[src/rtl/fetch_pkg.sv]
// Shared definitions for the fetch sequencer: state encoding and opcode constants.
// Optional stall watchdog is enabled by defining FETCH_WDOG_EN.
package fetch_pkg;

    typedef enum logic [1:0] {
        IDLE  = 2'd0,
        F1    = 2'd1,
        F2    = 2'd2,
        FLUSH = 2'd3
    } fetch_state_t;

    // Opcode high nibble marking a two-byte (opcode + immediate) instruction
    localparam logic [3:0] LONG_OPC = 4'hC;
    // Byte presented to the IR as a bubble
    localparam logic [7:0] NOP_OPC  = 8'h00;

endpackage

[src/rtl/fetch_stall_wdog.sv]
// Stall watchdog: counts consecutive stall cycles and raises a sticky error
// once the run length reaches STALL_MAX. Instantiated only when FETCH_WDOG_EN is defined.
module fetch_stall_wdog #(
    parameter int unsigned STALL_MAX = 15
) (
    input  logic clk,
    input  logic rst,
    input  logic stall,
    output logic stall_err
);

    logic [3:0] r_cnt;
    logic       r_err;
    logic [3:0] w_cnt_next;

    // Saturating run-length count of consecutive stall cycles
    always_comb begin
        w_cnt_next = '0;
        if (stall) begin
            w_cnt_next = (r_cnt == 4'hF) ? r_cnt : r_cnt + 4'd1;
        end
    end

    // Counter register and sticky error flag, cleared only by reset
    always_ff @(posedge clk or negedge rst) begin
        if (!rst) begin
            r_cnt <= '0;
            r_err <= 1'b0;
        end else begin
            r_cnt <= w_cnt_next;
            if (stall && (w_cnt_next == 4'(STALL_MAX))) begin
                r_err <= 1'b1;
            end
        end
    end

    assign stall_err = r_err;

endmodule

[src/rtl/fetch_ctrl.sv]
// Fetch sequencer: splits the instruction byte stream into one-byte and
// two-byte instructions and drives the IR next-value, second-fetch flag and
// flush request. Outputs are Mealy; the IR captures them at the next edge.
// Define FETCH_WDOG_EN to add the stall watchdog and the stall_err port.
module fetch_ctrl #(
    parameter logic [3:0]  LONG_OPC  = fetch_pkg::LONG_OPC,
    parameter logic [7:0]  NOP_OPC   = fetch_pkg::NOP_OPC
`ifdef FETCH_WDOG_EN
    ,
    parameter int unsigned STALL_MAX = 15
`endif
) (
    input  logic       clk,
    input  logic       rst,
    input  logic [7:0] mem_data,
    input  logic       mem_ready,
    input  logic       stall,
    input  logic       branch_taken,
    output logic [7:0] ir_next,
    output logic       sf1_next,
    output logic       flush_ir,
    output logic       pc_inc,
    output logic       imm_valid
`ifdef FETCH_WDOG_EN
    ,
    output logic       stall_err
`endif
);

    import fetch_pkg::*;

    fetch_state_t r_state;
    fetch_state_t w_state_next;
    logic [7:0]   r_ir_hold;
    logic         r_sf1_hold;

    // State register and hold registers that let a stalled IR reload itself
    always_ff @(posedge clk or negedge rst) begin
        if (!rst) begin
            r_state    <= IDLE;
            r_ir_hold  <= NOP_OPC;
            r_sf1_hold <= 1'b0;
        end else begin
            r_state <= w_state_next;
            if (branch_taken) begin
                r_ir_hold  <= NOP_OPC;
                r_sf1_hold <= 1'b0;
            end else if (!stall) begin
                r_ir_hold  <= ir_next;
                r_sf1_hold <= sf1_next;
            end
        end
    end

    // Next state and outputs; priority is branch, then stall, then memory ready
    always_comb begin
        w_state_next = r_state;
        ir_next      = NOP_OPC;
        sf1_next     = 1'b0;
        flush_ir     = 1'b0;
        pc_inc       = 1'b0;
        imm_valid    = 1'b0;

        unique case (r_state)
            IDLE: begin
                w_state_next = F1;
            end

            FLUSH: begin
                // One settling bubble for the redirected PC; stall has no effect here
                if (branch_taken) begin
                    flush_ir     = 1'b1;
                    w_state_next = FLUSH;
                end else begin
                    w_state_next = F1;
                end
            end

            F1, F2: begin
                if (branch_taken) begin
                    flush_ir     = 1'b1;
                    w_state_next = FLUSH;
                end else if (stall) begin
                    ir_next  = r_ir_hold;
                    sf1_next = r_sf1_hold;
                end else if (!mem_ready) begin
                    // Bubble; in F2 the immediate is still owed, so the flag stays raised
                    sf1_next = (r_state == F2);
                end else if (r_state == F2) begin
                    ir_next      = mem_data;
                    imm_valid    = 1'b1;
                    pc_inc       = 1'b1;
                    w_state_next = F1;
                end else begin
                    ir_next = mem_data;
                    pc_inc  = 1'b1;
                    if (mem_data[7:4] == LONG_OPC) begin
                        sf1_next     = 1'b1;
                        w_state_next = F2;
                    end
                end
            end

            default: begin
                w_state_next = IDLE;
            end
        endcase
    end

`ifdef FETCH_WDOG_EN
    fetch_stall_wdog #(
        .STALL_MAX (STALL_MAX)
    ) u_wdog (
        .clk       (clk),
        .rst       (rst),
        .stall     (stall),
        .stall_err (stall_err)
    );
`endif

endmodule

[config.mk]
export PLATFORM = ihp-sg13g2
export DESIGN_NAME = fetch_ctrl
export DESIGN_NICKNAME = d
export VERILOG_FILES = /design/src/rtl/fetch_pkg.sv /design/src/rtl/fetch_stall_wdog.sv /design/src/rtl/fetch_ctrl.sv
export SDC_FILE = /design/constraint.sdc
export NUM_CORES = 1
export LEC_CHECK = 0
export BUFFER_PORTS_ARGS = -buffer_cell sg13g2_buf_2
export CORE_AREA = 20 20 83 86
export CTS_CLUSTER_SIZE = 5
export DETAILED_ROUTE_END_ITERATION = 16
export DIE_AREA = 0 0 103 106
export PLACE_DENSITY = 0.49
export SYNTH_ARGS = -nofsm -noshare
export SYNTH_HDL_FRONTEND = slang
export SYNTH_SLANG_ARGS = --single-unit
[constraint.sdc]
create_clock -name clk -period 1.3 [get_ports clk]
set_input_delay 0.26 -clock clk [delete_from_list [all_inputs] [get_ports clk]]
set_output_delay 0.26 -clock clk [all_outputs]
set_load 0.02 [all_outputs]
# Word-level counts from Yosys, hierarchy flattened
# Cells that the tools add are included.
[totals] ff_bits=11 latch_bits=0 ramBits=0 mem_bits_ro=0 output_inout_bits=12 word_cells=47 n_memories=0
[classes] addsub=0 multipliers=0 n_div=0 magnitude_cmp=0 n_eq_ne=8 shift=0 mux=32 n_bitwise=0 reduce_logical=4
[ops] cell="8-bit 2-to-1 mux" count=6
[ops] cell="1-bit 2-to-1 mux" count=19
[ops] cell="2-bit 2-to-1 mux" count=6
[ops] cell="3-bit != test, second input constant" count=2
[ops] cell="2-bit case mux with 3 select lines" count=1
[ops] cell="2-bit equality test, second input constant" count=2
[ops] cell="4-bit equality test, second input constant" count=1
[ops] cell="4-bit != test, second input constant" count=1
[ops] cell="3-bit AND reduction" count=1
[ops] cell="3-bit OR reduction" count=1
[ops] cell="2-bit by 1-bit equality test with 1-bit output, second input constant" count=1
[ops] cell="2-bit zero test" count=1
[ops] cell="2-bit by 1-bit != test with 1-bit output, second input constant" count=1
[ops] cell="2-bit OR reduction" count=1

# Depth between registers and ports, before layout
# Gate-level depths: netlist of the first run.
[depth] ltp_word=9 mapped_depth=5 mapped_depth_nobuf=4

# Worst setup path after synthesis of the first run
# OpenSTA, ideal clock, no wires.
[synth_path] path_kind="input to output" from="input stall" to="output ir_next[0]" t_arrival_ns=0.869 required_time_ns=1.040 path_slack_ns=0.171 path_stages=5 n_path_buf=1 path_cell_list="nand2b_2 nor3_2 buf_8 a22oi_1 inv_1"
[synth_via] elab_chain_cells=3
[synth_lines] element="from (decl)" line="fetch_ctrl.sv:17" source="input logic stall,"
[synth_lines] element="8-bit 2-to-1 mux" line="fetch_ctrl.sv:83" source="end else if (stall) begin"
[synth_lines] element="8-bit 2-to-1 mux" line="fetch_ctrl.sv:80" source="if (branch_taken) begin"
[synth_lines] element="8-bit 2-to-1 mux" line="fetch_ctrl.sv:64" source="unique case (r_state)"
[synth_lines] element="to (decl)" line="fetch_ctrl.sv:19" source="output logic [7:0] ir_next,"
# No other way between the ends.

# Worst setup path in the final report of the first run
[layout_path] from="register r_state[0]" to="output ir_next[0]"
[layout_via] elab_chain_cells=3 elab_cells_between_ends=4 cone_classes="eq/ne (2); mux (1); reduce/logical (1)"
[layout_lines] element="from (decl)" line="fetch_ctrl.sv:32" source="fetch_state_t r_state;"
[layout_lines] element="from (signal assigned)" line="fetch_ctrl.sv:44" source="r_state <= w_state_next;"
[layout_lines] element="2-bit equality test / 2-bit by 1-bit equality test with 1-bit output (equally long branches)" line="fetch_ctrl.sv:64"
[layout_lines] element="2-bit OR reduction (*)" line="fetch_ctrl.sv:64"
[layout_lines] element="8-bit 2-to-1 mux (*)" line="fetch_ctrl.sv:64"
# Every way passes the cells marked *; elsewhere a longest branch is shown, timed or not.

==> flow_metrics.tcl, run 1 <==
set metrics [dict create \
    worstMarginPinSlew_ns 0.201 \
    dr_wl_metal4_um 8 \
    ys_warn_count 1 \
    max_freq_mhz 797 \
    num_antenna_cells 0 \
    rsz0062_at_grt "yes" \
    crit_fanout 8 \
    grt_pass1_wl_um 3740 \
    end_kind "output pin" \
    status "finished clean" \
    finalHoldViolCount 0 \
    synth_top_cell_by_area "dfrbpq_1" \
    io_buffers 24 \
    dieArea_sq_um 10900 \
    fin_ws_ns 0.0458 \
    cts.path.max_buffers 2 \
    grt_overflow 0 \
    drv_fanout 0 \
    firstDrtPassIters 3 \
    cts_tree "built" \
    p_per_area_nw_per_um2 430 \
    skew_ns 0.00794 \
    clk_pin_slew_worst_paths_ns 0.07 \
    maxCapViolations 0 \
    wl_metal2_um 1220 \
    place_hpwl_um 1880 \
    start_util_pct 28.6 \
    worstPathRequired_ns 1.04 \
    synth_nets 82 \
    avgSynthCellArea_sq_um 15.6 \
    pre_cts_slack_ns 0.0532 \
    placedInstanceArea_sq_um 1320 \
    grt.total_usage_pct 3.20 \
    synth_area_sq_um 1080 \
    syn_to_final_growth_pct 43.8 \
    clock_latency_ns 0.17 \
    min_period_ns 1.25 \
    wl_per_cell_um 22.3 \
    grt_pass1_vias 635 \
    drv_slew 0 \
    synth_flop_cell "dfrbpq_1" \
    antenna_left 0 \
    ys_top_cells_by_area "dfrbpq_1 50%, a22oi_1 16%, inv_1 9.6%" \
    synth_top_area_share_pct 50.0 \
    slew-limit-headroom_pct 92.0 \
    boundaryPins 25 \
    root_buffer "buf_2" \
    die_y_um 106 \
    holdBufCountCts 0 \
    synth.distinct_cells 18 \
    synthesis.instances 69 \
    cts_buffers 3 \
    vias 586 \
    finalSetupViolations 0 \
    routed-wl-metal3_um 1200 \
    drive_gt1_share_pct 37.6 \
    tns_ns 0 \
    core_area_sq_um 3770 \
    synth_seq_area_share_pct 50.0 \
    htree_levels 1 \
    tapCellCount 0 \
    cts.sinks 11 \
    die_w_um 103 \
    crit_type "reg -> out" \
    stdcell_area_sq_um 1550 \
    via_per_inst 5.38 \
    ys_top_cells_by_count "19 x inv_1, 16 x a22oi_1, 11 x dfrbpq_1" \
    hold_class "in -> async" \
    routed_wl_um 2430 \
    grt_max_degree 9 \
    first_iter_violations 35 \
    ys_ff_latch 11 \
    place_congestion 0.493 \
    fin_crit_sh_pct 96.5 \
    layout.cells.non_filler 109 \
    route.detailed.drc 0 \
    antenna_found_initial 0 \
    final_nets 123 \
    synthMostInstantiatedCell "inv_1" \
    startpoint_type "flop" \
    dp.cells 99 \
    rows 16 \
    arrival_ns 0.99 \
    rr_worst_depth 6 \
    ir_drop_mv 3.22 \
    p_leak_nw 147 \
]
==> through the flow <==
| stage | util (%) | total power, mW | hold WS, ns |
|---|---|---|---|
| final | 41.1 | 0.666 | 0.286 |
| after global routing | 41.1 | 0.688 | 0.275 |
| after CTS | 36.7 | 0.657 | 0.278 |
| after floorplan | - | 0.501 | 0.278 |
| after detailed placement | 35.0 | 0.536 | 0.293 |
| after global placement | 35.0 | 0.535 | 0.288 |
==> critical path, cell delays in order, from the launching register on <==
cell and delay, ns:
dfrbpq_2 0.22, xnor2_1 0.12, nor3_2 0.14, buf_8 0.12
a22oi_1 0.07, inv_1 0.06, buf_8 0.08
==> per-layer routing <==
| layer | vias to the layer above | part of all wire (%) | GRT usage, % |
|---|---|---|---|
| Metal1 | 322 | - | - |
| Metal2 | 262 | 50 | 6.85 |
| Metal3 | 2 | 49 | 6.02 |
| Metal4 | 0 | 0.33 | 0 |
| Metal5 | - | 0 | 0 |
==> power by group <==
part           internal, mW  switching [mW]
Clock                0.0485          0.0730
Sequential            0.460         0.00358
Combinational        0.0412          0.0391
==> cell families (layout without fill, tap and decap cells) <==
kind of cell	after synthesis	in the layout	share of synthesized area, %
AO/OA/AOI/OAI	21	21	21.0
XOR/XNOR	1	1	1.35
buffers and inverters	20	60	11.8
flip-flops	11	11	50.0
AND/OR/NAND/NOR	16	16	15.8
==> layout make-up <==
class                      instances  area (sq um)
fill                             253          2220
sequential                        11           543
timing repair buffer              37           454
multi-input combinational         38           417
inverter                          19           103
clock buffer                       3          27.2
clock inverter                     1          5.44
==> layout by cell type (no fill, tap or decap), drive strengths merged <==
master,count
a21o,2
a21oi,2
a22oi,16
buf,40
dfrbpq,11
inv,20
nand2,1
nand2b,2
nand3,2
nand4,1
nor2b,6
nor3,3
o21ai,1
or3,1
xnor2,1
==> final timing paths <==
| kind | from | end | slack [ns] |
|---|---|---|---|
| worst min-delay path | rst | r_ir_hold[5] | 0.29 |
| worst max register to register | r_state[0] | r_ir_hold[2] | 0.36 |
| worst min register to register | r_ir_hold[4] | r_ir_hold[4] | 0.31 |
| min in group clk | mem_data[5] | r_ir_hold[5] | 0.29 |
| worst max-delay path | r_state[0] | ir_next[0] | 0.05 |
| max in group asynchronous | rst | r_ir_hold[1] | 0.73 |
==> sequential cells by signal, indices dropped and copies added (netlist names) <==
register    count
r_sf1_hold      1
r_state         2
r_ir_hold       8
==> repair_timing <==
action	4_1_cts	5_1_grt
endpoints found under the setup margin	10	10
resized for setup	3	14
pin swaps	0	10
setup buffers	1	6
No activity file was read; power rests on OpenSTA's default activity.
==> run 2, diff against run 1 <==
Settings changed: CAP_MARGIN set to 0, RECOVER_POWER set to 50.
Clock period 1.3 ns to 1.6 ns, I/O delays scaled along.
==> run 2 against run 1 <==
Against the previous run: design area is 13% lower; total power fell by 21%; core utilization fell by 5.5 points; register-to-register slack improved by 0.21 ns; die area did not move; largest cell class unchanged; largest power group unchanged; highest routed layer unchanged.
==> flow_metrics.tcl, run 2 (synthesized netlist as in run 1, its figures left out) <==
set metrics [dict create \
    placedInstanceArea_sq_um 1310 \
    io_buffers 24 \
    crit_fanout 8 \
    place_congestion 0.494 \
    crit_chain "xnor2_1, nor3_2, buf_2, a22oi_1, inv_1, buf_2" \
    first_iter_violations 33 \
    dieArea_sq_um 10900 \
    start_util_pct 28.6 \
    cts.sinks 11 \
    firstDrtPassIters 3 \
    cts_buffers 3 \
    clock_latency_ns 0.17 \
    wl_per_cell_um 22.3 \
    grt_pass1_vias 597 \
    startpoint_type "flop" \
    boundaryPins 25 \
    status "finished clean" \
    route.detailed.drc 0 \
    crit_family "buffers and inverters" \
    grt_max_degree 9 \
    maxCapViolations 0 \
    worst-path-buf-inv 3 \
    tns_ns 0 \
    slew-limit-headroom_pct 92.3 \
    core_area_sq_um 3770 \
    routed-wl-metal3_um 1140 \
    htree_levels 1 \
    max_stage_delay_ns 0.23 \
    tapCellCount 0 \
    drv_fanout 0 \
    grt.total_usage_pct 3.08 \
    final_nets 116 \
    layout.cells.non_filler 102 \
    dp.cells 97 \
    top_register "r_ir_hold" \
    ir_drop_mv 2.75 \
    drive_gt1_share_pct 29.4 \
    routed_wl_um 2280 \
    largest_reg_flops 8 \
    antenna_left 0 \
    reg.largest.list "r_ir_hold x8, r_state x2, r_sf1_hold x1" \
    die_w_um 103 \
    finalSetupViolations 0 \
    crit_type "reg -> out" \
    final_cell_mix "26 x buf_2, 20 x inv_1, 16 x a22oi_1" \
    rows 16 \
    skew_ns 0.000856 \
    p_leak_nw 152 \
    arrival_ns 1.12 \
    cts_resized 0 \
    fin_crit_sh_pct 89.7 \
    p_per_area_nw_per_um2 391 \
    min_period_ns 1.44 \
    slowest_stage "dfrbpq_1" \
    cts_tree "built" \
    die_y_um 106 \
    end_kind "output pin" \
    rsz0062_at_grt "no" \
    wl_metal2_um 1130 \
    grt_pass1_wl_um 3590 \
    max_freq_mhz 697 \
    worstPathRequired_ns 1.28 \
    root_buffer "buf_2" \
    final_common_cell "buf_2" \
    stdcell_area_sq_um 1340 \
    grt_overflow 0 \
    num_antenna_cells 0 \
    crit_path_frequent_cell "buf_2" \
    worstMarginPinSlew_ns 0.193 \
    drv_slew 0 \
    antenna_found_initial 0 \
    pre_cts_slack_ns 0.208 \
    dr_wl_metal4_um 3 \
    clk_pin_slew_worst_paths_ns 0.06 \
    regToRegSetupSlack_ns 0.57 \
    vias 566 \
    via_per_inst 5.55 \
    hold_class "reg -> reg" \
    finalHoldViolCount 0 \
    syn_to_final_growth_pct 24.4 \
    place_hpwl_um 1890 \
    top_layer "Metal4" \
    fin_ws_ns 0.165 \
    n_fill_cell 271 \
    cts.path.max_buffers 2 \
]
==> run 2: cell types whose count changed in the layout (fill, tap and decap cells not counted), sizes merged <==
cell | before | now
buf | 40 | 33
==> run 2: per-stage QoR <==
stage               power (mW)  utilization (%)  hold slack [ns]
detailed placement       0.435             34.7            0.292
global placement         0.435             34.7            0.290
global route             0.543             35.5            0.333
CTS                      0.530             35.6            0.311
finish                   0.524             35.5            0.309
floorplan                0.407                -            0.278
==> run 2: path summary, 6_finish.rpt <==
kind                         startpoint  cells past startpoint           end
setup / recovery             r_state[0]                      6    ir_next[1]
hold / removal             r_ir_hold[3]                      2  r_ir_hold[3]
setup reg to reg             r_state[0]                      6  r_ir_hold[0]
hold reg to reg            r_ir_hold[3]                      2  r_ir_hold[3]
max in group asynchronous           rst                      2    r_state[0]
min in group asynchronous           rst                      1  r_ir_hold[0]
==> run 2: area by class of cell <==
class	instances	area (sq um)	share of cell area [%]
inverter	19	103	7.71
timing repair buffer	30	259	19.4
multi-input combinational	38	406	30.3
sequential	11	539	40.2
clock buffer	3	27.2	2.03
clock inverter	1	5.44	0.406
==> run 2: power by group <==
group	switching, mW	internal (mW)	total [mW]
Sequential	0.00296	0.373	0.376
Clock	0.0575	0.0394	0.0970
Combinational	0.0284	0.0220	0.0504
Total	0.0889	0.435	0.524
==> run 2: repair_timing <==
item                                    in CTS  in global routing
endpoints found under the hold margin        0                  0
setup buffers                                0                  1
hold buffers                                 0                  0
endpoints found under the setup margin       0                  6
==> run 2: tightest hold or removal path: cells and delay by family (launching register included) <==
kind | cells | cell delay (ns)
AOI/OAI and AO/OA | 1 | 0.06
buffers and inverters | 1 | 0.03
DFF | 1 | 0.19
==> run 2: routing by layer <==
metal	up-vias	GRT usage, %
Metal1	309	-
Metal2	255	7.36
Metal3	2	5.27
Metal4	0	0
Metal5	-	0
==> run 3, diff against run 2 <==
--- a/config.mk
+++ b/config.mk
@@ -10,2 +10,3 @@
 export CORE_AREA = 20 20 83 86
+export CTS_BUF_LIST = sg13g2_buf_16
 export CTS_CLUSTER_SIZE = 5
--- a/constraint.sdc
+++ b/constraint.sdc
@@ -3,2 +3,2 @@
 set_output_delay 0.32 -clock clk [all_outputs]
-set_load 0.02 [all_outputs]
+set_load 0.1 [all_outputs]
==> run 3 against run 2 <==
Against the previous run: core utilization rose by 11 points; register-to-register slack improved by 0.06 ns; critical endpoint is now ir_next[0]; worst setup slack got worse by 0.068 ns; clock power rose to 3.7 times the previous value.
==> flow_metrics.tcl, run 3 (synthesized netlist as in run 1, its figures left out) <==
set metrics [dict create \
    num_antenna_cells 0 \
    root_buffer "buf_16" \
    cts.sinks 11 \
    worstMarginPinSlew_ns 0.217 \
    p_leak_nw 144 \
    slowest_stage "nor3_2" \
    cts_buffers 3 \
    p_per_area_nw_per_um2 471 \
    final_nets 117 \
    firstDrtPassIters 4 \
    fin_util_pct 46.7 \
    die_y_um 106 \
    crit_chain "buf_2, nand2b_2, nor3_2, buf_2, a22oi_1, inv_1, buf_16" \
    grt_max_degree 9 \
    tapCellCount 0 \
    tns_ns 0 \
    holdBufCountCts 0 \
    first_iter_violations 34 \
    dieArea_sq_um 10900 \
    top_register "r_ir_hold" \
    grt.total_usage_pct 3.24 \
    skew_ns 0.000417 \
    antenna_found_initial 0 \
    rows 16 \
    max_freq_mhz 665 \
    final_cell_mix "20 x inv_1, 16 x a22oi_1, 16 x buf_2" \
    crit_fanout 8 \
    maxCapViolations 0 \
    syn_to_final_growth_pct 63.5 \
    finalHoldViolCount 0 \
    final_common_cell "inv_1" \
    boundaryPins 25 \
    start_util_pct 28.6 \
    dp.cells 96 \
    worst-path-buf-inv 4 \
    die_w_um 103 \
    vias 579 \
    status "finished clean" \
    cts_tree "built" \
    crit_type "in -> out" \
    grt_overflow 0 \
    worstPathRequired_ns 1.28 \
    drv_fanout 0 \
    wl_per_cell_um 23.5 \
    crit_path_frequent_cell "buf_2" \
    startpoint_type "input port" \
    drive_gt1_share_pct 32.0 \
    routed_wl_um 2420 \
    route.detailed.drc 0 \
    postCtsSetupRepairBufs 0 \
    via_per_inst 5.62 \
    placedInstanceArea_sq_um 1600 \
    power_mw 0.830 \
    reg.largest.list "r_ir_hold x8, r_state x2, r_sf1_hold x1" \
    pre_cts_slack_ns 0.0709 \
    fin_ws_ns 0.0967 \
    clock_latency_ns 0.12 \
    n_fill_cell 224 \
    end_kind "output pin" \
    hold_ws_ns 0.300 \
    grt_pass1_vias 627 \
    drv_slew 0 \
    antenna_left 0 \
    hold_class "reg -> reg" \
    grt_pass1_wl_um 3700 \
    largest_reg_flops 8 \
    cts_resized 0 \
    ir_drop_mv 4.39 \
    min_period_ns 1.50 \
    clk_pin_slew_worst_paths_ns 0.02 \
    arrival_ns 1.18 \
    place_hpwl_um 1950 \
    final-seq-area_sq_um 539 \
    regToRegSetupSlack_ns 0.63 \
    htree_levels 1 \
    fin_crit_sh_pct 94.0 \
    layout.cells.non_filler 103 \
    core_area_sq_um 3770 \
    io_buffers 24 \
    place_congestion 0.519 \
    stdcell_area_sq_um 1760 \
    slew-limit-headroom_pct 91.3 \
    finalSetupViolations 0 \
    rsz0062_at_grt "no" \
    crit_family "buffers and inverters" \
    multiInputGateArea_sq_um 419 \
    cts.path.max_buffers 2 \
    max_stage_delay_ns 0.17 \
]
run 3: per-layer routing:
| layer | wire (um) | vias to the layer above | global-route usage, % |
|---|---|---|---|
| Metal5 | 0 | - | 0 |
| Metal4 | 10 | 0 | 0 |
| Metal3 | 1140 | 4 | 5.40 |
| Metal2 | 1270 | 263 | 7.91 |
| Metal1 | - | 312 | - |
run 3: power breakdown:
part	switching (mW)	total, mW	internal, mW
Combinational	0.0516	0.0876	0.0360
Sequential	0.00300	0.381	0.378
Clock	0.0869	0.362	0.275
Total	0.142	0.830	0.688
run 3: final cells by class:
| cell class | count | share of cell area [%] |
|---|---|---|
| multi-input combinational | 38 | 23.8 |
| sequential | 11 | 30.6 |
| timing repair buffer | 31 | 31.7 |
| clock inverter | 1 | 0.309 |
| inverter | 19 | 5.87 |
| clock buffer | 3 | 7.72 |
run 3: worst paths after layout:
check,startpoint,end,depth (start not counted)
hold / removal,r_ir_hold[7],r_ir_hold[7],2
min in group asynchronous,rst,r_ir_hold[0],1
setup reg to reg,r_state[0],r_ir_hold[3],5
setup / recovery,stall,ir_next[0],7
max in group asynchronous,rst,r_ir_hold[7],2
hold reg to reg,r_ir_hold[7],r_ir_hold[7],2
run 3: tightest hold or removal path, stage by stage (launching register included):
cell and delay (ns):
dfrbpq_1 0.17, a22oi_1 0.06, inv_1 0.03
